[config.mk]
export PLATFORM = ihp-sg13g2
export DESIGN_NAME = vga_pattern_gen
export DESIGN_NICKNAME = d
export VERILOG_FILES = /design/src/rtl/vga_pkg.sv /design/src/rtl/vga_box_animator.sv /design/src/rtl/vga_pattern_gen.sv
export SDC_FILE = /design/constraint.sdc
export NUM_CORES = 1
export LEC_CHECK = 0
export ABC_AREA = 1
export BUFFER_PORTS_ARGS = -buffer_cell sg13g2_buf_2
export CAP_MARGIN = 40
export CORE_MARGIN = 20
export CORE_UTILIZATION = 50
export CTS_CLUSTER_DIAMETER = 50
export DETAILED_ROUTE_END_ITERATION = 16
export GPL_TIMING_DRIVEN = 1
export PLACE_DENSITY = 0.71
export SLEW_MARGIN = 0
export SYNTH_ARGS = -nofsm -noshare
export SYNTH_HDL_FRONTEND = slang
export SYNTH_HIERARCHICAL = 1
export SYNTH_SLANG_ARGS = --single-unit
[constraint.sdc]
create_clock -name clk_in -period 2.4 [get_ports clk_in]
set_input_delay 0.36 -clock clk_in [delete_from_list [all_inputs] [get_ports clk_in]]
set_output_delay 0.36 -clock clk_in [all_outputs]
set_load 0.1 [all_outputs]
[src/rtl/vga_pkg.sv]
// Shared types, defaults and colour helpers for the VGA pattern generator.
package vga_pkg;

  localparam int unsigned COORD_W      = 12;
  localparam int unsigned H_ACTIVE_DEF = 640;
  localparam int unsigned V_ACTIVE_DEF = 480;
  localparam int unsigned BOX_SIZE_DEF = 32;
  localparam int unsigned BAR_W_DEF    = 80;

  typedef enum logic [1:0] {
    MODE_BARS  = 2'd0,
    MODE_CHECK = 2'd1,
    MODE_BOX   = 2'd2,
    MODE_RSVD  = 2'd3
  } mode_e;

  // bit1 set = moving up, bit0 set = moving left
  typedef enum logic [1:0] {
    MOVE_DR = 2'b00,
    MOVE_DL = 2'b01,
    MOVE_UR = 2'b10,
    MOVE_UL = 2'b11
  } box_dir_e;

  typedef struct packed {
    logic [7:0] r;
    logic [7:0] g;
    logic [7:0] b;
  } rgb_t;

  localparam rgb_t C_WHITE   = 24'hFF_FF_FF;
  localparam rgb_t C_YELLOW  = 24'hFF_FF_00;
  localparam rgb_t C_CYAN    = 24'h00_FF_FF;
  localparam rgb_t C_GREEN   = 24'h00_FF_00;
  localparam rgb_t C_MAGENTA = 24'hFF_00_FF;
  localparam rgb_t C_RED     = 24'hFF_00_00;
  localparam rgb_t C_BLUE    = 24'h00_00_FF;
  localparam rgb_t C_BLACK   = 24'h00_00_00;
  localparam rgb_t C_BG      = 24'h20_20_20;

  // Number of bar boundaries at or left of x; saturates at 7 without a divider.
  function automatic logic [2:0] bar_index(input logic [COORD_W-1:0] x,
                                           input int unsigned bar_w);
    logic [2:0] idx;
    idx = 3'd0;
    for (int unsigned i = 1; i < 8; i++) begin
      if (32'(x) >= i * bar_w) idx = 3'(i);
    end
    return idx;
  endfunction

  function automatic rgb_t bar_colour(input logic [2:0] idx);
    rgb_t c;
    case (idx)
      3'd0:    c = C_WHITE;
      3'd1:    c = C_YELLOW;
      3'd2:    c = C_CYAN;
      3'd3:    c = C_GREEN;
      3'd4:    c = C_MAGENTA;
      3'd5:    c = C_RED;
      3'd6:    c = C_BLUE;
      default: c = C_BLACK;
    endcase
    return c;
  endfunction

endpackage

[src/rtl/vga_box_animator.sv]
// Bouncing-box position/direction FSM, stepping one pixel per axis on each frame tick.
module vga_box_animator
  import vga_pkg::*;
#(
  parameter int unsigned H_ACTIVE = H_ACTIVE_DEF,
  parameter int unsigned V_ACTIVE = V_ACTIVE_DEF,
  parameter int unsigned BOX_SIZE = BOX_SIZE_DEF
) (
  input  logic               clk_in,
  input  logic               rst,
  input  logic               frame_tick,
  output logic [COORD_W-1:0] box_x,
  output logic [COORD_W-1:0] box_y
);

  localparam logic [COORD_W-1:0] X_LIM = COORD_W'(H_ACTIVE - BOX_SIZE);
  localparam logic [COORD_W-1:0] Y_LIM = COORD_W'(V_ACTIVE - BOX_SIZE);

  box_dir_e           r_dir;
  box_dir_e           w_dir_next;
  logic [COORD_W-1:0] r_box_x;
  logic [COORD_W-1:0] r_box_y;
  logic [COORD_W-1:0] w_x_next;
  logic [COORD_W-1:0] w_y_next;
  logic               w_left;
  logic               w_up;
  logic               w_left_next;
  logic               w_up_next;

  always_ff @(posedge clk_in) begin
    if (rst) begin
      r_dir   <= MOVE_DR;
      r_box_x <= '0;
      r_box_y <= '0;
    end else begin
      r_dir   <= w_dir_next;
      r_box_x <= w_x_next;
      r_box_y <= w_y_next;
    end
  end

  // Step, then reverse an axis on the same tick it lands on its edge.
  always_comb begin
    w_x_next    = r_box_x;
    w_y_next    = r_box_y;
    w_dir_next  = r_dir;
    w_left      = r_dir[0];
    w_up        = r_dir[1];
    w_left_next = w_left;
    w_up_next   = w_up;
    if (frame_tick) begin
      if (w_left) begin
        w_x_next    = r_box_x - COORD_W'(1);
        w_left_next = (w_x_next != '0);
      end else begin
        w_x_next    = r_box_x + COORD_W'(1);
        w_left_next = (w_x_next == X_LIM);
      end
      if (w_up) begin
        w_y_next  = r_box_y - COORD_W'(1);
        w_up_next = (w_y_next != '0);
      end else begin
        w_y_next  = r_box_y + COORD_W'(1);
        w_up_next = (w_y_next == Y_LIM);
      end
      w_dir_next = box_dir_e'({w_up_next, w_left_next});
    end
  end

  assign box_x = r_box_x;
  assign box_y = r_box_y;

endmodule

[src/rtl/vga_pattern_gen.sv]
// Two-stage pixel-enable pipeline producing bars / checker / bouncing-box colours.
// Optional white screen border when PATTERN_BORDER_EN is defined.
module vga_pattern_gen
  import vga_pkg::*;
#(
  parameter int unsigned H_ACTIVE = H_ACTIVE_DEF,
  parameter int unsigned V_ACTIVE = V_ACTIVE_DEF,
  parameter int unsigned BOX_SIZE = BOX_SIZE_DEF,
  parameter int unsigned BAR_W    = BAR_W_DEF
) (
  input  logic        clk_in,
  input  logic        rst,
  input  logic        clock_div,
  input  logic [11:0] xpose,
  input  logic [11:0] ypose,
  input  logic        disp_active,
  input  logic [1:0]  mode,
  output logic [7:0]  R,
  output logic [7:0]  G,
  output logic [7:0]  A,
  output logic        frame_tick
);

  logic               w_tick;
  logic               r_frame_tick;
  mode_e              r_mode;
  logic [COORD_W-1:0] r_s1_x;
  logic [COORD_W-1:0] r_s1_y;
  logic               r_s1_de;
  rgb_t               r_rgb;
  rgb_t               w_pix;
  logic [COORD_W-1:0] w_box_x;
  logic [COORD_W-1:0] w_box_y;
  logic               w_in_box;

  assign w_tick = clock_div && (xpose == '0) && (ypose == COORD_W'(V_ACTIVE));

  vga_box_animator #(
    .H_ACTIVE (H_ACTIVE),
    .V_ACTIVE (V_ACTIVE),
    .BOX_SIZE (BOX_SIZE)
  ) u_box (
    .clk_in     (clk_in),
    .rst        (rst),
    .frame_tick (r_frame_tick),
    .box_x      (w_box_x),
    .box_y      (w_box_y)
  );

  // Mode is sampled at the frame boundary; pipeline stages move only on pixel enables.
  always_ff @(posedge clk_in) begin
    if (rst) begin
      r_frame_tick <= 1'b0;
      r_mode       <= MODE_BARS;
      r_s1_x       <= '0;
      r_s1_y       <= '0;
      r_s1_de      <= 1'b0;
      r_rgb        <= C_BLACK;
    end else begin
      r_frame_tick <= w_tick;
      if (w_tick) r_mode <= mode_e'(mode);
      if (clock_div) begin
        r_s1_x  <= xpose;
        r_s1_y  <= ypose;
        r_s1_de <= disp_active;
        r_rgb   <= w_pix;
      end
    end
  end

  assign w_in_box = (r_s1_x >= w_box_x) && (r_s1_x < w_box_x + COORD_W'(BOX_SIZE)) &&
                    (r_s1_y >= w_box_y) && (r_s1_y < w_box_y + COORD_W'(BOX_SIZE));

  always_comb begin
    w_pix = C_BLACK;
    if (r_s1_de) begin
      case (r_mode)
        MODE_CHECK: w_pix = (r_s1_x[4] ^ r_s1_y[4]) ? C_WHITE : C_BLACK;
        MODE_BOX:   w_pix = w_in_box ? C_RED : C_BG;
        default:    w_pix = bar_colour(bar_index(r_s1_x, BAR_W));
      endcase
`ifdef PATTERN_BORDER_EN
      if ((r_s1_x == '0) || (r_s1_x == COORD_W'(H_ACTIVE - 1)) ||
          (r_s1_y == '0) || (r_s1_y == COORD_W'(V_ACTIVE - 1))) begin
        w_pix = C_WHITE;
      end
`endif
    end
  end

  assign R          = r_rgb.r;
  assign G          = r_rgb.g;
  assign A          = r_rgb.b;
  assign frame_tick = r_frame_tick;

endmodule

* Yosys cells after proc, flatten, opt, wreduce, memory -nomap -nowiden
Index checks and enable logic that the tools add are counted.
Storage, ports and cells: bits in registers 78, bits of input ports 30, output and inout bits 25, word-level logic and storage cells 68
Cells by class: add/subtract/negate cells 6, order comparisons 11, equality and inequality tests 11, multiplexer cells 18, bitwise logic cells 1, reduce and logical (&&, ||, !) cells 10
Operators by type and width (number):
- case mux 24 bit (7 select lines) | 1
- 2-to-1 mux 24 bit | 3
- case mux 24 bit (2 select lines) | 1
- >= comparator 12 x 9 -> 1 bit, second input constant | 3
- adder 12 x 1 -> 12 bit, second input constant | 2
- adder 12 x 6 -> 12 bit, second input constant | 2
- equality test 12 x 9 -> 1 bit, second input constant | 2
- >= comparator 12 bit | 2
- >= comparator 12 x 8 -> 1 bit, second input constant | 2
- < comparator 12 bit | 2
- 2-to-1 mux 12 bit | 2
- 2-to-1 mux 3 bit | 8
- nonzero test 12 bit | 2
- subtractor 12 x 1 -> 12 bit, second input constant | 2
- equality test 12 x 10 -> 1 bit, second input constant | 1
- >= comparator 12 x 10 -> 1 bit, second input constant | 1
- >= comparator 12 x 7 -> 1 bit, second input constant | 1
- zero test 12 bit | 1
- equality test 3 bit, second input constant | 3
- equality test 3 x 2 -> 1 bit, second input constant | 2
- logical AND 1 bit | 5
- equality test 3 x 1 -> 1 bit, second input constant | 1
- zero test 3 bit | 1
- 2-to-1 mux 1 bit | 3
- 4 further kinds | 4

* Logic depth before layout (Yosys ltp)
Gate-level depths: netlist (run 1).
word-level depth 14, gate-level depth with buffers 20, gate-level depth less buffers 20

* By module
The synthesis (run 1) kept the hierarchy.
By module, submodules not included:
- vga_pattern_gen | times used 1, cells an instance 378, area each 4571.7 sq um, seq. area each 1665.6 sq um
- vga_box_animator | times used 1, cells an instance 272, area each 3380.2 sq um, seq. area each 1273.7 sq um

* Worst setup path after synthesis (run 1)
Ideal clock, no wire load.
path kind register -> register, start reg u_box.r_box_x[7], in the netlist u_box/box_x[7], end reg r_rgb (netlist bit R[6]), setup time 0.122 ns, arrival time 1.153 ns, data required time 2.278 ns, path slack 1.125 ns, cell stages (with the launch flop) 14, buffers on the path 0, period minus slack after synthesis 1.275 ns, cells stage by stage dfrbpq_1 -> inv_1 -> nor3_2 -> nand2_2 -> nor2_2 -> xor2_1 -> nor2_1 -> nor3_2 -> nand2_2 -> nor2_2 -> nand2_2 -> nand2_2 -> nand2_2 -> a21oi_2
On the way: longest elaborated chain between the ends 8, elaborated cells between the ends (all ways) 9, classes of those cells 1 x add/sub; 2 x order compare; 3 x mux; 3 x reduce/logical
RTL lines:
- from (decl) | RTL line vga_box_animator.sv:21 | logic [COORD_W-1:0] r_box_x;
- from (signal assigned) | RTL line vga_box_animator.sv:37 | r_box_x <= w_x_next;
- adder 12 x 6 -> 12 bit | RTL line vga_pattern_gen.sv:71 | assign w_in_box = (r_s1_x >= w_box_x) && (r_s1_x < w_box_x + COORD_W'(BOX_SIZE)) &&
- < comparator 12 bit | RTL line vga_pattern_gen.sv:71
- logical AND 1 bit (*) (2 in a row) | RTL line vga_pattern_gen.sv:71
- logical AND 1 bit (*) | RTL line vga_pattern_gen.sv:72 | (r_s1_y >= w_box_y) && (r_s1_y < w_box_y + COORD_W'(BOX_SIZE));
- 2-to-1 mux 24 bit (*) | RTL line vga_pattern_gen.sv:79 | MODE_BOX: w_pix = w_in_box ? C_RED : C_BG;
- case mux 24 bit (2 select lines) (*) | RTL line vga_pattern_gen.sv:77 | case (r_mode)
- 2-to-1 mux 24 bit (*) | RTL line vga_pattern_gen.sv:76 | if (r_s1_de) begin
- to (signal assigned) | RTL line vga_pattern_gen.sv:66 | r_rgb <= w_pix;
- to (decl) | RTL line vga_pattern_gen.sv:30 | rgb_t r_rgb;
Mark *: on every way between the ends. The rest lies on a longest branch, timed or not. A chain may end at the register's enable or synchronous reset.

* Worst setup path after layout (run 1)
start reg u_box.r_box_x[6], in the netlist u_box/box_x[6], end reg r_rgb (netlist bit R[6])
Same word-level chain as after synthesis.

==> summary.md, run 1 <==
| Metric | Value |
|---|---|
| Fin. max-slew vios | 0 |
| VDD IR-drop max | 9.41 mV |
| HPWL after DPL | 13.2 mm |
| Routability cong. | 0.579 |
| Vias | 4514 |
| Internal Power | 0.00196 W |
| Global-route wire length before repair | 26.6 mm |
| Clock transition at path regs | 30 ps |
| Synth Register Bits | 60 |
| Area of the multi-input gates | 0.00420 mm^2 |
| PostCTS Resize Cnt | 0 |
| Fin worst setup slack | 880 ps |
| Largest net degree at the start of global routing | 17 |
| CTS tree | built |
| Metal4 WL | 597 um |
| Status | complete, but fails checks |
| Max-fanout violation count | 1 |
| # diodes | 0 |
| DR WL Metal3 | 7.78 mm |
| Commonest non-fill, non-tap cell in the layout | nand2_1 |
| Rel. slew slack | 0.900 |
| Wl on Metal2 | 7.89 mm |
| Sequential share of the synthesized area | 0.370 |
| P&R area growth vs syn | 15.7% |
| Leakage power | 407 nW |
| Critical path arrival | 1720 ps |
| Initial Util | 0.523 |
| Crit path max fanout | 6 |
| Peak Freq | 658 MHz |
| CTS Sinks | 60 |
| Pre-CTS setup slack | 898 ps |
| Final Hold Violating Endpoints | 0 |
| Startpoint type of the worst setup path | register |
| Setup repair after global routing missed its margin | false |
| Num tapcells | 0 |
| # setup viols final | 0 |
| Comb pwr share | 0.093 |
| Switching Fraction | 0.195 |
| R2r setup slk | 880 ps |
| Via-per-instance ratio | 5.81 |
| Most frequent cells in the layout | 108 x nand2_1, 93 x inv_1, 77 x a21oi_1 |
| CTS Root Cell | buf_4 |
| Io pins | 55 |
| Number of fill cells in the layout | 892 |
| DRC | 0 |
| Syn Area/Cell | 12.2 um^2 |
| FF-to-FF End | R[6] |
| Worst endpoint required time | 2600 ps |
| Worst-margin pin slew | 250 ps |
| Hold EP | R[5] |
| Share of layout cells above drive strength 1 | 0.133 |
| Kind of critical path | reg2reg |
| Storage cell area | 0.00294 mm^2 |
| Reg2reg path depth | 15 |
| Full die area | 0.0276 mm^2 |
| Initial DRC count | 242 |
| Post-synthesis cell count | 650 |
| Total gr overflow | 0 |
| Max cap viols | 0 |
| P_sw | 0.000475 W |
| Synth warn | 4 |
| Std cell rows | 32 |
| CTS Buffer Depth | 2 |
| Clock insertion delay at the later pin of the skew report | 330 ps |
| R2R Path Start | u_box/box_x[6] |
| Setup crit end kind | register |
| Total Routing Usage GR | 0.0808 |
| Layout Skew | 3.45 ps |
| Part of the power in registers | 0.579 |
| I/O Buffers | 54 |
| Detailed Routing Iterations Pass 1 | 5 |
| H-tree depth | 4 |
| Die height | 166 um |
| Antenna-violating nets left | 0 |
| Nets | 805 |
| Final WL | 16.3 mm |
| Vias in the first global route | 4427 |
| DIE WIDTH | 166 um |
| Fin Setup TNS | 0 ps |
| Routed len/inst | 20.9 um |
| Pwr/cell area | 265 mW/mm^2 |
| Hold path cells | 2 |
| Number of antenna violations at the first check in global routing | 0 |
| Clock share of power | 0.328 |
| Unique masters post-synth | 29 |
| Clock period minus worst slack | 1520 ps |
| Worst Hold Launch | rst |
| Failing checks | max-fanout violations |
| Final period util | 0.633 |
| Worst hold path class | in2reg |
| CTS Hold Bufs | 0 |
| Total CTS buffers | 17 |
| Postcts setup bufs | 0 |
| Core area | 0.0152 mm^2 |
| Mapped Area | 0.00795 mm^2 |
state kept, by name, indices dropped and copies added (netlist names):
| signal | flops |
|---|---|
| u_box/r_dir | 2 |
| R | 2 |
| u_box/box_x | 12 |
| A | 2 |
| r_s1_y | 12 |
| u_box/box_y | 12 |
| r_s1_de | 1 |
| r_mode | 2 |
| r_s1_x | 12 |
| G | 2 |
| frame_tick | 1 |
cells by family after synthesis:
logic type / after synthesis / share of synthesized area
flip-flops: 60 / 0.370
XOR/XNOR: 19 / 0.0347
buffers and inverters: 128 / 0.101
AO/OA/AOI/OAI: 161 / 0.191
other: 2 / 0.00183
AND/OR/NAND/NOR: 280 / 0.303
per-stage QoR:
stage          total power (W)  area (um^2)  std cells   util  hold WS (ps)
2_1_floorplan          0.00158         8370        708      -           274
3_3_place_gp           0.00164         8790        756  0.578           303
3_5_place_dp           0.00165         8790        756  0.578           308
4_1_cts                0.00245         9200        777  0.605           191
5_1_grt                0.00252         9200        777  0.605           184
6_report               0.00243         9200        777  0.605           209
worst max-delay path by stage:
stage / start / to / slack [ps] / cells past startpoint
floorplan: u_box/box_x[7] / R[6] / 1120 / 13
global placement: clock_div / r_mode[1] / 980 / 8
detailed placement: u_box/box_x[6] / R[6] / 900 / 14
CTS: u_box/box_x[6] / R[6] / 880 / 14
global route: u_box/box_x[6] / R[6] / 720 / 15
finish: u_box/box_x[6] / R[6] / 880 / 15
routing by layer:
metal	GRT usage	part of all wire	vias up
Metal5	0	0	-
Metal4	0.000162	0.037	0
Metal3	0.133	0.48	130
Metal2	0.197	0.48	2001
Metal1	-	-	2383
critical path: stages (launching register included):
cell	delay (ps)
dfrbpq_1	230
buf_1	150
nand2_2	100
nor3_2	140
nand2_2	90
xnor2_1	110
inv_1	60
a22oi_1	90
nand2_1	80
nand2_1	50
nand2_2	50
nor2_2	60
nand2_2	60
nand2_2	40
nand2_2	40
a21oi_2	60
cell type report:
type	count	area share
Clock buffer	17	0.0426
Timing Repair Buffer	84	0.0769
Multi-Input combinational cell	460	0.456
Tie cell	60	0.0473
Inverter	92	0.0550
Clock inverter	4	0.00237
Sequential cell	60	0.319
power groups by stage:
| stage | clock network, W | logic, W | registers (W) |
|---|---|---|---|
| 2_1_floorplan | 0 | 0.000152 | 0.00143 |
| 3_3_place_gp | 0 | 0.000219 | 0.00142 |
| 3_5_place_dp | 0 | 0.000224 | 0.00142 |
| 4_1_cts | 0.000813 | 0.000226 | 0.00141 |
| 5_1_grt | 0.000854 | 0.000250 | 0.00141 |
| 6_report | 0.000799 | 0.000227 | 0.00141 |
synthesized netlist by cell type:
cell | count | area share
dfrbpq_1 | 60 | 0.37
nand2b_1 | 9 | 0.010
buf_2 | 2 | 0.0023
nor3_1 | 19 | 0.022
inv_2 | 3 | 0.0027
nand4_1 | 12 | 0.016
a22oi_1 | 18 | 0.025
nor3_2 | 7 | 0.014
a21o_1 | 2 | 0.0032
nor4_1 | 9 | 0.012
inv_1 | 89 | 0.061
and3_1 | 4 | 0.0064
tiehi | 2 | 0.0018
nand2_1 | 108 | 0.099
or4_1 | 2 | 0.0037
buf_4 | 4 | 0.0073
o21ai_1 | 61 | 0.070
a21oi_1 | 77 | 0.088
nand3b_1 | 2 | 0.0032
xnor2_1 | 10 | 0.018
nand2_2 | 11 | 0.015
xor2_1 | 9 | 0.016
buf_1 | 30 | 0.027
nor2_2 | 9 | 0.012
a21oi_2 | 2 | 0.0037
nor2_1 | 53 | 0.048
a221oi_1 | 1 | 0.0018
nor2b_1 | 7 | 0.0080
nand3_1 | 28 | 0.032
Power figures use the tool's default switching activity.
==> inputs of run 2 (changes only) <==
--- a/config.mk
+++ b/config.mk
@@ -5,7 +5,7 @@
 export SDC_FILE = /design/constraint.sdc
 export NUM_CORES = 1
 export LEC_CHECK = 0
-export ABC_AREA = 1
+export ABC_AREA = 0
 export BUFFER_PORTS_ARGS = -buffer_cell sg13g2_buf_2
 export CAP_MARGIN = 40
 export CORE_MARGIN = 20
@@ -13,7 +13,7 @@
 export CTS_CLUSTER_DIAMETER = 50
 export DETAILED_ROUTE_END_ITERATION = 16
 export GPL_TIMING_DRIVEN = 1
-export PLACE_DENSITY = 0.71
+export PLACE_DENSITY = 0.7
 export SLEW_MARGIN = 0
 export SYNTH_ARGS = -nofsm -noshare
 export SYNTH_HDL_FRONTEND = slang
==> constraint.sdc (replaced) <==
create_clock -name clk_in -period 1.4 [get_ports clk_in]
set_input_delay 0.21 -clock clk_in [delete_from_list [all_inputs] [get_ports clk_in]]
set_output_delay 0.21 -clock clk_in [all_outputs]
set_load 0.1 [all_outputs]
==> run 2 against run 1 <==
Effect of this change:
- the run ends with max-fanout violations, negative setup slack unresolved
- synthesized area increased by 6.1%
- sequential power increased by 71%
- total power increased by 81%
- core utilization increased by 4.0 points
- cell count increased by 9.0%
- sequential share of layout area decreased by 3.5 points
- highest routed layer is now Metal5
- first-iteration DRC count increased by 47%
- clock-buffer cell count increased by 11
- global-route usage increased by 0.94 points
- worst hold slack got worse by 160 ps
- sequential cell count unchanged
==> summary.md, run 2 <==
| Metric | Value |
|---|---|
| Io pins | 55 |
| Final WL | 18.5 mm |
| CTS Sinks | 60 |
| Total gr overflow | 0 |
| Synth warn | 4 |
| # setup viols final | 3 |
| Critical path arrival | 1700 ps |
| Number of fill cells in the layout | 870 |
| Finished Core Util | 0.644 |
| Setup repair after global routing missed its margin | true |
| Vias | 5063 |
| Worst endpoint required time | 1620 ps |
| Leakage power | 405 nW |
| Worst path cell trace | nand2b_1, nand3b_1, a221oi_1, nor4_2, buf_8, o21ai_1, nand4_1, a221oi_1, buf_2, a21o_1 |
| Num tapcells | 0 |
| CTS Buffer Depth | 2 |
| Status | complete, but fails checks |
| Top cells by area, synth | dfrbpq_1 35%, nand2_1 6.4%, a21oi_1 6.2% |
| Initial Util | 0.522 |
| Via-per-instance ratio | 5.98 |
| Share of layout cells above drive strength 1 | 0.142 |
| Kind of critical path | reg2reg |
| Global-route wire length before repair | 30.5 mm |
| Most frequent cells in the layout | 121 x buf_1, 74 x nand2_1, 69 x buf_2 |
| Top-count cell post-synth | nand2_1 |
| Die height | 170 um |
| DIE WIDTH | 170 um |
| Core area | 0.0162 mm^2 |
| Largest net degree at the start of global routing | 17 |
| Commonest non-fill, non-tap cell in the layout | buf_1 |
| Max cap viols | 0 |
| Clock transition at path regs | 30 ps |
| Setup crit end kind | register |
| Rel. slew slack | 0.890 |
| Nets | 864 |
| Syn Area/Cell | 13.6 um^2 |
| Antenna-violating nets left | 0 |
| Clock insertion delay at the later pin of the skew report | 330 ps |
| Vias in the first global route | 5057 |
| Unique masters post-synth | 38 |
| CTS tree | built |
| Area of the multi-input gates | 0.00491 mm^2 |
| Layout Skew | 9.14 ps |
| Routed len/inst | 21.9 um |
| Std cell rows | 33 |
| Sequential share of the synthesized area | 0.348 |
| HPWL after DPL | 14.5 mm |
| Storage cell area | 0.00296 mm^2 |
| I/O Buffers | 54 |
| CP max stage delay | 220 ps |
| Crit path max fanout | 7 |
| Max-fanout violation count | 1 |
| Detailed Routing Iterations Pass 1 | 4 |
| Final Hold Violating Endpoints | 0 |
| Inst Count DP | 799 |
| Mapped Area | 0.00844 mm^2 |
| Routability cong. | 0.579 |
| Worst-margin pin slew | 277 ps |
| Slowest CP cell | a221oi_1 |
| CTS Root Cell | buf_4 |
| Min Hold Slack | 50.2 ps |
| Cell taking the most area after synthesis | dfrbpq_1 |
| Number of antenna violations at the first check in global routing | 0 |
| Total CTS buffers | 17 |
| Fin Setup TNS | -213 ps |
| Post-synthesis cell count | 621 |
| # diodes | 0 |
| Peak Freq | 672 MHz |
| Synth Register Bits | 60 |
| DRC | 0 |
| Clock period minus worst slack | 1490 ps |
| Full die area | 0.0289 mm^2 |
| Pwr/cell area | 423 mW/mm^2 |
| P&R area growth vs syn | 23.5% |
| Prevailing post-synth register cell | dfrbpq_1 |
| Finished Layout Cells | 847 |
| Initial DRC count | 355 |
| Post-synth top cells | 74 x nand2_1, 60 x dfrbpq_1, 58 x a21oi_1 |
| Pre-CTS setup slack | -98.5 ps |
| Top cell type's share of synthesized area | 0.348 |
| Failing checks | max-fanout violations, negative setup slack |
| Critical path's most frequent cell | a221oi_1 |
| Final period util | 1.06 |
| Fin. max-slew vios | 0 |
| Total Routing Usage GR | 0.0902 |
| Startpoint type of the worst setup path | register |
| Worst hold path class | in2reg |
| VDD IR-drop max | 6.81 mV |
| Fin worst setup slack | -87.3 ps |
| H-tree depth | 4 |
run 2: cell count changes after synthesis, moves of 8 or more:
cell	delta
inv_1	-65
nand2_1	-34
nor2b_1	+27
nand2b_1	+21
mux2_1	+20
a21oi_1	-19
o21ai_1	-17
nand4_1	+15
a221oi_1	+13
a22oi_1	-13
and2_1	+12
nand2_2	-11
nand3b_1	+9
nor2_2	-8
run 2: per-stage QoR:
step | power, W | instance area [um^2]
floorplan | 0.00276 | 8880
global placement | 0.00287 | 9730
detailed placement | 0.00289 | 9730
CTS | 0.00443 | 10400
global route | 0.00456 | 10400
finish | 0.00440 | 10400
run 2: what timing repair did:
action / 4_1_cts / 5_1_grt
resized for setup: 12 / 10
pin swaps: 19 / 16
setup buffers: 15 / 3
hold buffers: 0 / 0
endpoints found under the setup margin: 3 / 4
run 2: path summary, 6_finish.rpt:
check            startpoint  cells after the start   endpoint  slack [ps]
min reg2reg       r_s1_y[0]                      2  r_s1_y[0]         330
max reg2reg  u_box/box_x[1]                     10       R[6]         -90
min                 mode[0]                      3  r_mode[0]          50
max          u_box/box_x[1]                     10       R[6]         -90
run 2: critical path, delay by kind of cell (launching register included):
family                 cells  cell delay, ps
DFF                        1             190
and+or+nand+nor            4             370
AOI/OAI and AO/OA          4             590
buffers and inverters      2             220
run 2: metal layers:
| metal | GRT usage | wire length [um] | up-vias |
|---|---|---|---|
| Metal4 | 0.00351 | 1110 | 2 |
| Metal5 | 0 | 23 | - |
| Metal2 | 0.223 | 9030 | 2252 |
| Metal3 | 0.144 | 8380 | 225 |
| Metal1 | - | - | 2584 |
run 2: layout make-up:
| class | instances | share of cell area |
|---|---|---|
| multi-input combinational | 488 | 0.471 |
| tie | 60 | 0.0418 |
| timing repair buffer | 182 | 0.142 |
| clock inverter | 4 | 0.00209 |
| inverter | 25 | 0.0132 |
| clock buffer | 28 | 0.0453 |
| sequential | 60 | 0.285 |
run 2: kinds of logic after synthesis:
kind of cell / after synthesis / share of synthesized area
xor+xnor: 18 / 0.0310
compound gates: 129 / 0.152
mux: 20 / 0.0430
buf+inv: 71 / 0.0710
other cells: 2 / 0.00172
simple gates: 321 / 0.353
flops: 60 / 0.348
run 2: power by group:
part / switching, W / internal [W]
combinational: 0.000330 / 0.000153
sequential: 0.0000311 / 0.00237
clock: 0.000557 / 0.000956
total: 0.000918 / 0.00348
